<file path="src/rtl/vga_pkg.sv">
// vga_pkg: 640x480@60 timing constants, line/frame phase type, 10-bit colour
// type and the helpers that unpack FIFO words and build the test-pattern bars.
package vga_pkg;

    localparam int H_ACTIVE   = 640;
    localparam int H_FP_LEN   = 16;
    localparam int H_SYNC_LEN = 96;
    localparam int H_BP_LEN   = 48;
    localparam int H_TOTAL    = H_ACTIVE + H_FP_LEN + H_SYNC_LEN + H_BP_LEN;

    localparam int V_ACTIVE   = 480;
    localparam int V_FP_LEN   = 10;
    localparam int V_SYNC_LEN = 2;
    localparam int V_BP_LEN   = 33;
    localparam int V_TOTAL    = V_ACTIVE + V_FP_LEN + V_SYNC_LEN + V_BP_LEN;

    // Wide enough for both H_TOTAL (800) and V_TOTAL (525)
    localparam int CNT_W = 10;

    // Phase of a line; the vertical FSM reuses the same four phases per frame
    typedef enum logic [1:0] {
        H_ACT  = 2'd0,
        H_FP   = 2'd1,
        H_SYNC = 2'd2,
        H_BP   = 2'd3
    } h_phase_t;

    typedef struct packed {
        logic [9:0] r;
        logic [9:0] g;
        logic [9:0] b;
    } rgb10_t;

    // FIFO1 = {x, G[9:5], B[9:0]}, FIFO2 = {x, G[4:0], R[9:0]}; bit 15 is don't-care
    function automatic rgb10_t unpack_rgb(input logic [15:0] d1, input logic [15:0] d2);
        rgb10_t p;
        p.r = d2[9:0];
        p.g = {d1[14:10], d2[14:10]};
        p.b = d1[9:0];
        return p;
    endfunction

    // Full-scale colour of bar 0..7: white, yellow, cyan, green, magenta, red, blue, black
    function automatic logic [23:0] bar_rgb(input logic [2:0] bar);
        logic [2:0] m;
        case (bar)
            3'd0:    m = 3'b111;
            3'd1:    m = 3'b110;
            3'd2:    m = 3'b011;
            3'd3:    m = 3'b010;
            3'd4:    m = 3'b101;
            3'd5:    m = 3'b100;
            3'd6:    m = 3'b001;
            default: m = 3'b000;
        endcase
        return {{8{m[2]}}, {8{m[1]}}, {8{m[0]}}};
    endfunction

endpackage

</file>
<file path="src/rtl/vga_timing.sv">
// vga_timing: pixel/line counters plus horizontal and vertical phase FSMs.
// Produces raw (undelayed) active, in-sync flags and the last-pixel-of-frame strobe.
module vga_timing
    import vga_pkg::*;
#(
    parameter int H_ACTIVE_PX = H_ACTIVE,
    parameter int H_FP_PX     = H_FP_LEN,
    parameter int H_SYNC_PX   = H_SYNC_LEN,
    parameter int H_BP_PX     = H_BP_LEN,
    parameter int V_ACTIVE_LN = V_ACTIVE,
    parameter int V_FP_LN     = V_FP_LEN,
    parameter int V_SYNC_LN   = V_SYNC_LEN,
    parameter int V_BP_LN     = V_BP_LEN
)(
    input  logic             clk,
    input  logic             rst_n,
    output logic [CNT_W-1:0] h_cnt,
    output logic             active,
    output logic             h_sync,
    output logic             v_sync,
    output logic             frame_end
);

    localparam int HT = H_ACTIVE_PX + H_FP_PX + H_SYNC_PX + H_BP_PX;
    localparam int VT = V_ACTIVE_LN + V_FP_LN + V_SYNC_LN + V_BP_LN;

    localparam logic [CNT_W-1:0] H_ACT_END  = CNT_W'(H_ACTIVE_PX - 1);
    localparam logic [CNT_W-1:0] H_FP_END   = CNT_W'(H_ACTIVE_PX + H_FP_PX - 1);
    localparam logic [CNT_W-1:0] H_SYNC_END = CNT_W'(H_ACTIVE_PX + H_FP_PX + H_SYNC_PX - 1);
    localparam logic [CNT_W-1:0] H_LAST     = CNT_W'(HT - 1);
    localparam logic [CNT_W-1:0] V_ACT_END  = CNT_W'(V_ACTIVE_LN - 1);
    localparam logic [CNT_W-1:0] V_FP_END   = CNT_W'(V_ACTIVE_LN + V_FP_LN - 1);
    localparam logic [CNT_W-1:0] V_SYNC_END = CNT_W'(V_ACTIVE_LN + V_FP_LN + V_SYNC_LN - 1);
    localparam logic [CNT_W-1:0] V_LAST     = CNT_W'(VT - 1);

    logic [CNT_W-1:0] v_cnt;
    h_phase_t         h_ph, h_ph_nxt;
    h_phase_t         v_ph, v_ph_nxt;
    logic             line_end;

    assign line_end  = (h_cnt == H_LAST);
    assign frame_end = line_end && (v_cnt == V_LAST);
    assign active    = (h_ph == H_ACT) && (v_ph == H_ACT);
    assign h_sync    = (h_ph == H_SYNC);
    assign v_sync    = (v_ph == H_SYNC);

    // Raster counters: h wraps every line and advances v, v wraps every frame
    always_ff @(posedge clk) begin
        if (!rst_n) begin
            h_cnt <= '0;
            v_cnt <= '0;
        end else begin
            h_cnt <= line_end ? '0 : h_cnt + 1'b1;
            if (line_end)
                v_cnt <= (v_cnt == V_LAST) ? '0 : v_cnt + 1'b1;
        end
    end

    // Phase state registers, kept in step with the counters
    always_ff @(posedge clk) begin
        if (!rst_n) begin
            h_ph <= H_ACT;
            v_ph <= H_ACT;
        end else begin
            h_ph <= h_ph_nxt;
            v_ph <= v_ph_nxt;
        end
    end

    // Horizontal phase advances on the last pixel of each phase
    always_comb begin
        h_ph_nxt = h_ph;
        case (h_ph)
            H_ACT:   if (h_cnt == H_ACT_END)  h_ph_nxt = H_FP;
            H_FP:    if (h_cnt == H_FP_END)   h_ph_nxt = H_SYNC;
            H_SYNC:  if (h_cnt == H_SYNC_END) h_ph_nxt = H_BP;
            H_BP:    if (line_end)            h_ph_nxt = H_ACT;
            default:                          h_ph_nxt = H_ACT;
        endcase
    end

    // Vertical phase advances only at end of line, on the last line of each phase
    always_comb begin
        v_ph_nxt = v_ph;
        if (line_end) begin
            case (v_ph)
                H_ACT:   if (v_cnt == V_ACT_END)  v_ph_nxt = H_FP;
                H_FP:    if (v_cnt == V_FP_END)   v_ph_nxt = H_SYNC;
                H_SYNC:  if (v_cnt == V_SYNC_END) v_ph_nxt = H_BP;
                H_BP:    if (v_cnt == V_LAST)     v_ph_nxt = H_ACT;
                default:                          v_ph_nxt = H_ACT;
            endcase
        end
    end

endmodule

</file>
<file path="src/rtl/vga_frame_reader.sv">
// vga_frame_reader: VGA raster generator reading the SDRAM frame-buffer FIFOs.
// Requests one FIFO word pair per visible pixel, unpacks to 10-bit RGB and drives
// the DAC pins two cycles after the counter position they belong to.
// Optional build macro VGA_TEST_PATTERN_EN: with display disabled, show eight
// vertical colour bars instead of black.
module vga_frame_reader
    import vga_pkg::*;
#(
    parameter int H_ACTIVE_PX = H_ACTIVE,
    parameter int H_FP_PX     = H_FP_LEN,
    parameter int H_SYNC_PX   = H_SYNC_LEN,
    parameter int H_BP_PX     = H_BP_LEN,
    parameter int V_ACTIVE_LN = V_ACTIVE,
    parameter int V_FP_LN     = V_FP_LEN,
    parameter int V_SYNC_LN   = V_SYNC_LEN,
    parameter int V_BP_LN     = V_BP_LEN
)(
    input  logic        i_clk,
    input  logic        i_rst_n,
    input  logic        i_enable,
    input  logic [15:0] i_rd_data1,
    input  logic [15:0] i_rd_data2,
    output logic        o_rd_req,
    output logic        o_frame_start,
    output logic [7:0]  o_VGA_R,
    output logic [7:0]  o_VGA_G,
    output logic [7:0]  o_VGA_B,
    output logic        o_H_sync,
    output logic        o_V_sync,
    output logic        o_VGA_BLANK_N
);

    logic [CNT_W-1:0] h_cnt;
    logic             act, hs, vs, frame_end;
    logic             frame_en;
    logic             vld_p0, en_p0, hs_p0, vs_p0;
    rgb10_t           px;
    logic [23:0]      rgb_nxt;
    logic             unused_bits;

    vga_timing #(
        .H_ACTIVE_PX (H_ACTIVE_PX),
        .H_FP_PX     (H_FP_PX),
        .H_SYNC_PX   (H_SYNC_PX),
        .H_BP_PX     (H_BP_PX),
        .V_ACTIVE_LN (V_ACTIVE_LN),
        .V_FP_LN     (V_FP_LN),
        .V_SYNC_LN   (V_SYNC_LN),
        .V_BP_LN     (V_BP_LN)
    ) u_timing (
        .clk       (i_clk),
        .rst_n     (i_rst_n),
        .h_cnt     (h_cnt),
        .active    (act),
        .h_sync    (hs),
        .v_sync    (vs),
        .frame_end (frame_end)
    );

    // FIFO pops happen in the same cycle as the counter position so data lands one cycle later
    assign o_rd_req      = frame_en & act;
    assign o_frame_start = frame_end;
    assign px            = unpack_rgb(i_rd_data1, i_rd_data2);

    // Display enable is only re-sampled on the last pixel so a frame is never torn
    always_ff @(posedge i_clk) begin
        if (!i_rst_n)
            frame_en <= 1'b0;
        else if (frame_end)
            frame_en <= i_enable;
    end

    // stage p0: control for the pixel whose FIFO words are on the inputs next cycle
    always_ff @(posedge i_clk) begin
        if (!i_rst_n) begin
            vld_p0 <= 1'b0;
            en_p0  <= 1'b0;
            hs_p0  <= 1'b0;
            vs_p0  <= 1'b0;
        end else begin
            vld_p0 <= act;
            en_p0  <= frame_en;
            hs_p0  <= hs;
            vs_p0  <= vs;
        end
    end

`ifdef VGA_TEST_PATTERN_EN
    localparam int BAR_W = H_ACTIVE_PX / 8;

    logic [2:0] bar_idx, bar_p0;

    // Which of the eight equal-width bars the current column falls in
    always_comb begin
        bar_idx = '0;
        for (int i = 1; i < 8; i++)
            if (h_cnt >= CNT_W'(i * BAR_W))
                bar_idx = 3'(i);
    end

    // stage p0: bar index travels with the pixel's control bits
    always_ff @(posedge i_clk) begin
        if (!i_rst_n)
            bar_p0 <= '0;
        else
            bar_p0 <= bar_idx;
    end
`endif

    // Pixel colour: FIFO data when displaying, otherwise black (or bars when enabled)
    always_comb begin
        rgb_nxt = '0;
        if (vld_p0 && en_p0)
            rgb_nxt = {px.r[9:2], px.g[9:2], px.b[9:2]};
`ifdef VGA_TEST_PATTERN_EN
        else if (vld_p0)
            rgb_nxt = bar_rgb(bar_p0);
`endif
    end

    // stage p1: pin registers, sync/blank aligned with colour
    always_ff @(posedge i_clk) begin
        if (!i_rst_n) begin
            o_VGA_R       <= '0;
            o_VGA_G       <= '0;
            o_VGA_B       <= '0;
            o_H_sync      <= 1'b1;
            o_V_sync      <= 1'b1;
            o_VGA_BLANK_N <= 1'b0;
        end else begin
            {o_VGA_R, o_VGA_G, o_VGA_B} <= rgb_nxt;
            o_H_sync      <= ~hs_p0;
            o_V_sync      <= ~vs_p0;
            o_VGA_BLANK_N <= vld_p0;
        end
    end

    // Word bit 15, the two dropped LSBs per channel and the column count (bars only) go nowhere
    assign unused_bits = ^{i_rd_data1[15], i_rd_data2[15], px.r[1:0], px.g[1:0], px.b[1:0], h_cnt};

endmodule

</file>
<file path="config.mk">
export PLATFORM = ihp-sg13g2
export DESIGN_NAME = vga_frame_reader
export DESIGN_NICKNAME = d
export VERILOG_FILES = /design/src/rtl/vga_pkg.sv /design/src/rtl/vga_timing.sv /design/src/rtl/vga_frame_reader.sv
export SDC_FILE = /design/constraint.sdc
export NUM_CORES = 1
export LEC_CHECK = 0
export BUFFER_PORTS_ARGS = -buffer_cell sg13g2_buf_2
export CAP_MARGIN = 30
export CORE_MARGIN = 22
export CORE_UTILIZATION = 45
export CTS_BUF_LIST = sg13g2_buf_16
export CTS_CLUSTER_DIAMETER = 150
export CTS_CLUSTER_SIZE = 7
export DETAILED_ROUTE_END_ITERATION = 8
export GPL_ROUTABILITY_DRIVEN = 0
export PLACE_DENSITY_LB_ADDON = 0.1
export SYNTH_ARGS = -nofsm -noshare
export SYNTH_HDL_FRONTEND = slang
export SYNTH_HIERARCHICAL = 1
export SYNTH_SLANG_ARGS = --single-unit
</file>
<file path="constraint.sdc">
create_clock -name i_clk -period 1.92 [get_ports i_clk]
set_clock_uncertainty 0.15 [all_clocks]
set_input_delay 0.192 -clock i_clk [delete_from_list [all_inputs] [get_ports i_clk]]
set_output_delay 0.192 -clock i_clk [all_outputs]
set_load 0.02 [all_outputs]
</file>
-- After elaboration in Yosys (flattened, before gate mapping)
Index checks and enable logic that the tools add are counted.
- register bits: 56
- output and inout port bits: 29
- bitwise gates (word level): 4
- mux-type cells: 11
- reductions and logical operators: 9
- equal/unequal tests: 22
- $add $sub $neg: 2
- operators by type and width (operator ; number):
    == test 10 bit, second input constant ; 5
    == test 10 x 9 -> 1 bit, second input constant ; 3
    adder 10 x 1 -> 10 bit, second input constant ; 2
    two-way mux 2 bit ; 8
    one-hot mux 2 bit (4 select lines) ; 2
    != test 2 x 1 -> 1 bit, second input constant ; 6
    two-way mux 10 bit ; 1
    == test 2 bit, second input constant ; 4
    AND reduction 5 bit ; 1
    == test 2 x 1 -> 1 bit, second input constant ; 2
    zero test 2 bit ; 2
    != test 2 bit, second input constant ; 2
    AND reduction 4 bit ; 1
    logical AND 1 bit ; 3
    inverter 1 bit ; 3
    AND reduction 2 bit ; 1
    OR reduction 2 bit ; 1
    bitwise AND 1 bit ; 1

-- Depth between registers and ports, before layout
Gate-level depths: netlist of run 1.
- depth after elaboration: 3
- depth in mapped cells: 7
- depth with buffers taken out: 6

-- Modules after synthesis
Netlist of run 1, hierarchy kept.
- modules (own cells, without submodules) (module ; seq. area each (sq um) ; area an instance (sq um) ; cells each ; times used):
    vga_timing ; 1175.7 ; 2449.4 ; 157 ; 1
    vga_frame_reader ; 1567.6 ; 1948.7 ; 70 ; 1

-- Worst setup path before layout of run 1
Ideal clock, no wire load.
- kind: flip-flop to flip-flop
- start point: register u_timing.h_cnt[0]
- end point: register frame_en
- data arrival time: 1310 ps
- setup slack: 344 ps
- data required time: 1653 ps
- buffers on the path: 1
- stages on the path, launching flop included: 7
- path through: dfrbpq_1 nand4_1 or4_1 buf_2 nor2_1 mux2_1 and2_1
- longest elaborated chain between the ends: 2
- RTL lines (item ; line ; RTL):
    from (decl) ; vga_timing.sv:17 ; output logic [CNT_W-1:0] h_cnt,
    from (signal assigned) ; vga_timing.sv:53 ; h_cnt <= line_end ? '0 : h_cnt + 1'b1;
    == test 10 bit ; vga_timing.sv:41 ; assign line_end = (h_cnt == H_LAST);
    logical AND 1 bit ; vga_timing.sv:42 ; assign frame_end = line_end && (v_cnt == V_LAST);
    via o_frame_start ; vga_frame_reader.sv:24 ; output logic o_frame_start,
    to (signal assigned) ; vga_frame_reader.sv:70 ; frame_en <= i_enable;
    to (decl) ; vga_frame_reader.sv:35 ; logic frame_en;
The timed path passes the listed nets, and every way through them passes these cells.
A chain may end at the register's enable or synchronous reset.

-- Worst setup path in the final report of run 1
- start point: register u_timing.h_cnt[0]
- end point: output o_frame_start
- longest elaborated chain between the ends: 2
- RTL lines (item ; line):
    == test 10 bit ; vga_timing.sv:41
    logical AND 1 bit ; vga_timing.sv:42
    to (decl) ; vga_frame_reader.sv:24
Every way passes these cells.

==> run_results.csv, run 1 <==
group,metric,value,unit
power_and_ir_drop,irDropWorstVdd,0.003521,V
worst_hold_path,worst_hold_path_type,"primary input to flip-flop",
route,postRouteWirelength,7.013,mm
power_and_ir_drop,power_density,462.9,nW/um^2
timing,worstMarginPinSlew,248.2,ps
route,drtPass1Iterations,4,
floorplanning,floorplan.core_area,9299,um^2
critical_path,crit_path_start_kind,"flip-flop",
layout,post_route_cells_drive_above_1_share,0.1937,
floorplanning,io-pin-count,64,
placed_design,place_inst,342,
timing,finalHoldWorstSlack,26.13,ps
floorplanning,floorplan.die_area,20410,um^2
run,timing.max_cap.violations,0,
clock_tree,clk-insertion-delay-late,160,ps
timing,finalSetupViolations,0,
layout,final_core_utilization,0.6119,
timing,fanout_violations,0,
grt,grt_antenna_before_repair,0,
yosys,ys_warn_count,4,
layout,fin_nets,388,
layout,post_layout_nonfiller_instances,351,
critical_path,path_max_fanout,5,
yosys,synth.top_cells.by_area,"sg13g2_dfrbpq_1, sg13g2_and2_1, sg13g2_nor2_1",
floorplanning,dieWidth,142.9,um
route,drt-vias-per-instance,4.872,
yosys,netlist-cell-type-count,30,
route,ant_nets,0,
grt,first_global_vias,1739,
critical_path,worst_ep_required_time,1580,ps
clock_tree,tritoncts,"built",
timing,hold_viol_final,0,
yosys,yosysTopAreaCell,"sg13g2_dfrbpq_1",
route,route.detailed.drc,0,
timing,layout_min_cycle_time,1565,ps
timing,rsz0062_at_grt,"false",
clock_tree,numCtsBuffers,9,
yosys,yosysSeqAreaShare,0.6238,
route,route.detailed.wl_per_inst,19.98,um
placed_design,io_buffer_count,55,
clock_tree,cts.htree.levels,3,
floorplanning,floorplan.rows,25,
run_status,run_status,"finished clean",
power_and_ir_drop,cellLeakagePower,256.7,nW
clock_tree,clk_transition_reported_paths,20,ps
floorplanning,tapcell.inserted,0,
placed_design,place.detailed.hpwl,5.483,mm
yosys,postSynthCellCount,227,
grt,grt_start_max_net_pins,9,
critical_path,cp-end-kind,"output port",
floorplanning,initial_utilization,0.4730,
timing,final-max-slew-violation-count,0,
route,dr_total_vias,1710,
layout,mostFrequentLayoutCells,"sg13g2_dfrbpq_1, sg13g2_tiehi, sg13g2_buf_2, sg13g2_and2_1, sg13g2_nor2_1",
yosys,netlist.area_leader.share,0.6238,
grt,globalRoute.totalOverflow,0,
clock_tree,cts_setup_buffers,0,
timing,finalCritPeriodShare,0.8151,
timing,setup_total_negative_slack,0,ps
timing,max_freq,639.0,MHz
floorplanning,floorplan.die.height,142.9,um
critical_path,critical_path_class,"flip-flop to output port",
clock_tree,clock-sinks,56,
layout,n_antenna_cell,0,
yosys,average_cell_area_after_synthesis,19.37,um^2
clock_tree,post_cts.resized_instances,0,
grt,grtUsageTotal,0.04881,
clock_tree,root_buffer,"sg13g2_buf_16",
yosys,netlist_area,4398,um^2
timing,relSlewSlack,0.9010,
grt,grt_first_pass_wirelength,10.68,mm
clock_tree,cts_max_path_buffers,2,
yosys,postSynthRegisterBits,56,
critical_path,cp_data_arrival_time,1220,ps
route,drt_iter0_markers,88,
clock_tree,count_of_hold_fix_buffers_inserted_at_cts,0,
layout,area.growth.synth_to_final,29.37,%
[cell families (layout without fill, tap and decap cells)]
logic type      after synthesis  after routing  share of synthesized area
compound gates               21             21                    0.04413
xor+xnor                     13             13                    0.04291
buf+inv                      13             83                    0.03012
flops                        56             56                     0.6238
mux                           1              1                   0.004125
other cells                   2             56                   0.003300
simple gates                121            121                     0.2517
[sequential cells by signal, summed over array words and instances (netlist names)]
register	flops
o_VGA_G	8
o_H_sync	1
en_p0	1
u_timing/v_ph	2
o_VGA_R	8
o_VGA_BLANK_N	1
o_VGA_B	8
o_V_sync	1
u_timing/v_cnt	10
u_timing/h_ph	2
frame_en	1
u_timing/h_cnt	10
vs_p0	1
vld_p0	1
hs_p0	1
[metrics by stage]
stage,total power (W),setup WS (ps),instance area (um^2)
after floorplan,0.001624,343.5,4790
after global placement,0.001649,466.8,5282
after detailed placement,0.001650,464.7,5282
after CTS,0.002655,315.6,5690
after global routing,0.002693,250.8,5690
final,0.002634,355.0,5690
[area by class of cell]
class | count | area [um^2]
Inverter | 7 | 38.10
Sequential cell | 56 | 2743
Tie cell | 56 | 406.4
Clock buffer | 9 | 408.2
Multi-Input combinational cell | 156 | 1508
Fill cell | 482 | 3609
Timing Repair Buffer | 67 | 586.1
[worst max-delay path, stage by stage, from the launching register on]
cell             delay, ps
sg13g2_dfrbpq_1        220
sg13g2_nand4_1         150
sg13g2_buf_1           150
sg13g2_or4_1           230
sg13g2_nor2_1          160
sg13g2_buf_2           160
[cell usage after synthesis (all sizes together)]
master / instances
and4: 1
or2: 3
and3: 4
xnor2: 5
nor2: 19
a21oi: 9
nand3b: 1
mux2: 1
buf: 6
nand3: 11
o21ai: 10
nand4: 7
nand2b: 1
nor3: 9
and2: 39
a22oi: 2
dfrbpq: 56
nand2: 14
nor2b: 7
tiehi: 2
or4: 1
nor4: 4
inv: 7
xor2: 8
[layer usage]
metal   share of wire  up-vias  routed length [um]  GRT usage
Metal4         0.0054        0                  38          0
Metal2           0.55      699                3859     0.1264
Metal1              -     1003                   -          -
Metal3           0.44        8                3115    0.07521
Metal5              0        -                   0          0
[power by group]
part           total [W]  switching [W]  internal [W]
Sequential       0.00159     0.00000507       0.00159
Clock           0.000995       0.000314      0.000681
Combinational  0.0000483      0.0000276     0.0000207
Total            0.00263       0.000347       0.00229
[path summary, 6_finish.rpt]
path	slack [ps]	endpoint	cells after the start	start
max	360	o_frame_start	5	u_timing/h_cnt[0]
min	30	o_VGA_R[3]	2	i_rd_data2[5]
max reg2reg	480	u_timing/v_cnt[2]	7	u_timing/h_cnt[0]
min reg2reg	90	o_H_sync	1	hs_p0
(Power assumes the default switching activity.)
==> inputs of run 2 (changes only) <==
- clock period: 1.92 -> 1.6 ns (I/O delays scaled with it)
==> run 2 against run 1 <==
Against the previous run:
- combinational power up 100%
- clock-buffer cell count did not move
- total power grew 22%
- clock power rose by 21%
- flip-flop and latch count did not move
- worst hold slack improved by 58 ps
- register-to-register slack lost 290 ps
- die area did not move
- critical path type unchanged
- critical endpoint unchanged
==> run_results.csv, run 2 (same netlist as run 1, synthesis figures left out) <==
group,metric,value,unit
run_status,run_status,"finished clean",
timing,fanout_violations,0,
timing,worstMarginPinSlew,189.4,ps
critical_path,crit_path_start_kind,"flip-flop",
route,wl_metal3,3.218,mm
floorplanning,floorplan.die.height,142.9,um
timing,finalHoldWorstSlack,83.80,ps
placed_design,io_buffer_count,55,
route,detail_route.wirelength.metal2,4.174,mm
grt,grt_first_pass_wirelength,11.67,mm
timing,final-max-slew-violation-count,0,
worst_hold_path,worst_hold_path_type,"flip-flop to flip-flop",
layout,reg_top3,"u_timing/h_cnt x10, u_timing/v_cnt x10",
timing,finalCritPeriodShare,0.9303,
critical_path,crit_path_frequent_cell,"sg13g2_buf_2",
timing,layout_min_cycle_time,1488,ps
grt,global_route.peak_usage_layer,"Metal2",
route,dr_total_vias,1808,
critical_path,critical_path_class,"flip-flop to output port",
clock_tree,cts_setup_buffers,0,
worst_hold_path,worstHoldStart,"hs_p0",
layout,post_route_cells_drive_above_1_share,0.1953,
timing,rsz0062_at_grt,"false",
route,postRouteWirelength,7.429,mm
critical_path,cp_data_arrival_time,1180,ps
critical_path,path_max_fanout,6,
floorplanning,floorplan.rows,25,
grt,grtUsageTotal,0.05250,
route,detailroute.wirelength.metal4,36,um
layout,layout.cells.most_common,"sg13g2_buf_2",
grt,globalRoute.totalOverflow,0,
critical_path,slowest_stage,"sg13g2_dfrbpq_1",
clock_tree,clk_transition_reported_paths,30,ps
critical_path,worst_ep_required_time,1290,ps
floorplanning,dieWidth,142.9,um
floorplanning,floorplan.die_area,20410,um^2
clock_tree,clk-insertion-delay-late,160,ps
grt,first_global_vias,1895,
power_and_ir_drop,totalPowerFinal,0.003202,W
critical_path,crit_path_cell_trace,"nor2b_2 -> and4_2 -> nand2_2 -> nor2_1 -> buf_2 -> buf_2",
floorplanning,initial_utilization,0.4730,
grt,grt_metal4_use,0,
clock_tree,cts_max_path_buffers,2,
layout,mostFrequentLayoutCells,"sg13g2_buf_2, sg13g2_dfrbpq_1, sg13g2_tiehi, sg13g2_and2_1, sg13g2_dlygate4sd3_1",
grt,globalRoutemetal3Util,0.07874,
grt,grt_antenna_before_repair,0,
timing,setup_total_negative_slack,0,ps
power_and_ir_drop,cellLeakagePower,241.0,nW
clock_tree,root_buffer,"sg13g2_buf_16",
grt,use_metal2,0.1388,
run,timing.max_cap.violations,0,
layout,fin_nets,416,
route,drtPass1Iterations,4,
route,drt-vias-per-instance,4.770,
critical_path,cp-end-kind,"output port",
clock_tree,cts.htree.levels,3,
critical_path,crit-reg2reg-launch,"u_timing/h_cnt[0]",
route,route.detailed.drc,0,
power_and_ir_drop,power_density,521.9,nW/um^2
timing,max_freq,671.8,MHz
clock_tree,clock-sinks,56,
route,route.detailed.wl_per_inst,19.60,um
route,ant_nets,0,
clock_tree,tritoncts,"built",
critical_path,rrSetupSlack,190,ps
floorplanning,io-pin-count,64,
floorplanning,floorplan.core_area,9299,um^2
clock_tree,numCtsBuffers,9,
route,drt_iter0_markers,129,
critical_path,critical_path.max_stage_delay,230,ps
floorplanning,tapcell.inserted,0,
timing,finalSetupViolations,0,
timing,relSlewSlack,0.9244,
layout,area.growth.synth_to_final,39.48,%
placed_design,place.detailed.hpwl,5.372,mm
layout,n_antenna_cell,0,
power_and_ir_drop,irDropWorstVdd,0.004402,V
timing,hold_viol_final,0,
critical_path,worst_setup_path_startpoint,"u_timing/v_cnt[2]",
grt,grt_start_max_net_pins,9,
## run 2: area by class of cell
cell class	instances	area [um^2]
tie cells	56	406.4
fillers	439	3164
inverters	7	38.10
multi-input cells	156	1517
clock buffers	9	408.2
repair buffers	95	1022
flip-flops and latches	56	2743
## run 2: routing by layer
layer   part of all wire  vias to the layer above
Metal1                 -                     1051
Metal2              0.56                      746
Metal3              0.43                       11
Metal4            0.0048                        0
Metal5                 0                        -
## run 2: path summary, 6_finish.rpt
kind	end	depth (start not counted)
worst min register to register	o_H_sync	1
worst min-delay path	o_H_sync	1
worst max-delay path	o_frame_start	6
worst max register to register	u_timing/v_cnt[8]	6
## run 2: report_power, final
part           internal, W  switching (W)
Sequential         0.00190     0.00000640
Clock             0.000817       0.000379
Combinational    0.0000581      0.0000386
Total              0.00278       0.000424
## run 2: critical path, delay by kind of cell, from the launching register on
| family | cells | cell delay (ps) |
|---|---|---|
| buffers and inverters | 2 | 220 |
| flip-flops | 1 | 230 |
| AND/OR/NAND/NOR | 4 | 560 |
## run 2: through the flow
stage          std cells  cell area (um^2)  setup slack (ps)  utilization
6_report             379              6134             111.5       0.6597
5_1_grt              379              6134             17.22       0.6597
4_1_cts              379              6124             23.51       0.6585
3_5_place_dp         345              5307             209.7       0.5707
3_3_place_gp         345              5307             227.6       0.5707
2_1_floorplan        281              4790             23.52            -
## run 2: timing repair
item                       4_1_cts  5_1_grt
setup endpoints to repair        0        1
hold buffers                    25        0
hold endpoints to repair        25        0
gates resized for setup          0        4
==> inputs of run 3 (changes only) <==
- CELL_PAD_IN_SITES_DETAIL_PLACEMENT: default -> 0
- CELL_PAD_IN_SITES_GLOBAL_PLACEMENT: default -> 1
- CORE_UTILIZATION: 45 -> 39
- clock period: 1.6 -> 1.35 ns (I/O delays scaled with it)
==> run 3 against run 2 <==
Against the previous run:
- combinational power rose by 23%
- largest cell class unchanged
- worst hold slack got worse by 3.9 ps
- via count rose by 5.1%
- clock-buffer cell count did not move
- setup slack got worse by 71 ps
- highest routed layer unchanged
- wire length rose by 6.5%
- register-to-register slack got worse by 130 ps
- design area rose by 3.8%
- clock power rose by 22%
- final cell count rose by 6.9%
- sequential power rose by 18%
- critical path type unchanged
==> run_results.csv, run 3 (same netlist as run 1, synthesis figures left out) <==
group,metric,value,unit
floorplanning,dieWidth,150.2,um
grt,grt_first_pass_wirelength,12.24,mm
grt,grt_antenna_before_repair,0,
critical_path,crit_path_cell_trace,"nand4_1 -> buf_4 -> or4_1 -> nor2_2 -> buf_8",
layout,post_route_cells_drive_above_1_share,0.1975,
worst_hold_path,min_delay_worst_endpoint,"frame_en",
route,detail_route.wirelength.metal2,4.501,mm
timing,layout_min_cycle_time,1309,ps
grt,globalRoute.totalOverflow,0,
clock_tree,tritoncts,"built",
route,drtPass1Iterations,4,
route,drt_iter0_markers,68,
placed_design,postPlaceCellArea,5452,um^2
route,postRouteWirelength,7.910,mm
placed_design,io_buffer_count,55,
worst_hold_path,worst_hold_path_type,"primary input to flip-flop",
critical_path,crit_reg_reg_endpoint,"u_timing/v_ph[1]",
power_and_ir_drop,cellLeakagePower,318.2,nW
grt,first_global_vias,1923,
power_and_ir_drop,totalPowerFinal,0.003839,W
floorplanning,io-pin-count,64,
grt,grt_start_max_net_pins,9,
worst_hold_path,hold_depth,3,
placed_design,dp_worst_setup_slack,56.52,ps
timing,rsz0062_at_grt,"true",
power_and_ir_drop,irDropWorstVdd,0.007181,V
floorplanning,floorplan.die_area,22560,um^2
timing,fanout_violations,0,
route,ant_nets,0,
timing,worstMarginPinSlew,169.7,ps
layout,n_antenna_cell,0,
route,detailroute.wirelength.metal4,55,um
clock_tree,cts.htree.levels,3,
critical_path,timing.critical_path.depth,5,
timing,final-max-slew-violation-count,0,
route,route.top_layer_used,"Metal4",
critical_path,critical_path_class,"flip-flop to output port",
timing,hold_viol_final,0,
layout,reg_top3,"u_timing/h_cnt x10, u_timing/v_cnt x10",
timing,finalSetupViolations,0,
layout,mostFrequentLayoutCells,"sg13g2_tiehi, sg13g2_buf_2, sg13g2_dfrbpq_1, sg13g2_and2_1, sg13g2_buf_1",
critical_path,rrSetupSlack,60,ps
critical_path,path_max_fanout,3,
clock_tree,clock-sinks,56,
layout,area.growth.synth_to_final,44.84,%
timing,finalCritPeriodShare,0.9697,
layout,fin_nets,436,
timing,relSlewSlack,0.9323,
route,dr_total_vias,1900,
route,wl_metal3,3.353,mm
placed_design,place.detailed.hpwl,5.715,mm
route,route.detailed.drc,0,
run_status,run_status,"finished clean",
clock_tree,root_buffer,"sg13g2_buf_16",
power_and_ir_drop,power_density,602.6,nW/um^2
run,timing.max_cap.violations,0,
critical_path,cp-end-kind,"output port",
route,drt-vias-per-instance,4.691,
critical_path,slowest_stage,"sg13g2_or4_1",
floorplanning,floorplan.rows,27,
floorplanning,floorplan.core_area,10830,um^2
worst_hold_path,worstHoldStart,"i_enable",
grt,grtUsageTotal,0.05000,
floorplanning,floorplan.die.height,150.2,um
floorplanning,initial_utilization,0.4062,
clock_tree,numCtsBuffers,9,
critical_path,crit_path_start_kind,"flip-flop",
layout,filler_cell_count,582,
clock_tree,clk-insertion-delay-late,160,ps
timing,max_freq,763.9,MHz
critical_path,critPathTopFamily,"simple AND/OR/NAND/NOR gates",
critical_path,worst_ep_required_time,1070,ps
critical_path,worstRegToRegCells,8,
route,route.detailed.wl_per_inst,19.53,um
timing,worst_slack,40.90,ps
clock_tree,cts_max_path_buffers,2,
clock_tree,clk_transition_reported_paths,30,ps
critical_path,critical_path.max_stage_delay,220,ps
critical_path,crit-reg2reg-launch,"u_timing/h_cnt[5]",
critical_path,cp_num_buf_inv,2,
critical_path,cp_data_arrival_time,1020,ps
layout,final_area,6370,um^2
floorplanning,tapcell.inserted,0,
[run 3: cell types whose count changed in the layout (fill, tap and decap cells not counted), sizes merged]
cell	previous run	this run
buf	79	100
dlygate4sd3	25	24
inv	7	13
[run 3: worst max path at each step]
| stage | startpoint | end | slack, ps |
|---|---|---|---|
| 2_1_floorplan | u_timing/h_cnt[0] | frame_en | -70 |
| 4_1_cts | u_timing/h_cnt[3] | o_frame_start | 0.1 |
| 3_3_place_gp | u_timing/h_cnt[3] | u_timing/v_cnt[5] | 60 |
| 5_1_grt | u_timing/h_cnt[1] | o_frame_start | -50 |
| 6_report | u_timing/h_cnt[1] | o_frame_start | 40 |
| 3_5_place_dp | u_timing/h_cnt[3] | u_timing/v_cnt[5] | 60 |
[run 3: timing repair]
action	CTS	global route
setup buffers	5	2
hold endpoints to repair	24	0
resized for setup	1	5
hold buffers	24	0
endpoints found under the setup margin	1	9
pin swaps	2	6
[run 3: metrics by stage]
step	setup TNS, ps	hold WS, ps	instances	util
floorplan	-66.68	49.27	281	-
global placement	0	82.15	360	0.5036
detailed placement	0	90.34	360	0.5036
CTS	0	68.18	404	0.5854
global route	-167.9	80.12	405	0.5884
finish	0	79.86	405	0.5884
[run 3: layout make-up]
class / count / area [um^2] / area share
Multi-Input combinational cell: 156 / 1526 / 0.2395
Sequential cell: 56 / 2749 / 0.4315
Tie cell: 56 / 406.4 / 0.06380
Clock inverter: 6 / 32.66 / 0.005127
Clock buffer: 9 / 408.2 / 0.06408
Timing Repair Buffer: 115 / 1210 / 0.1900
Inverter: 7 / 38.10 / 0.005981
[run 3: routing by layer]
metal,global-route usage,vias to the layer above
Metal3,0.07333,14
Metal4,0,0
Metal2,0.1343,787
Metal1,-,1099
Metal5,0,-
[run 3: where the power goes]
| group | internal (W) | total, W | switching [W] |
|---|---|---|---|
| combinational | 0.0000697 | 0.000119 | 0.0000492 |
| clock | 0.000983 | 0.00146 | 0.000476 |
| sequential | 0.00226 | 0.00226 | 0.00000527 |
| total | 0.00331 | 0.00384 | 0.000530 |
[run 3: tightest hold or removal path: cells and delay by family]
kind                   cells  cell delay, ps
multiplexers               1             100
buffers and inverters      1              60
AND/OR/NAND/NOR            1              60
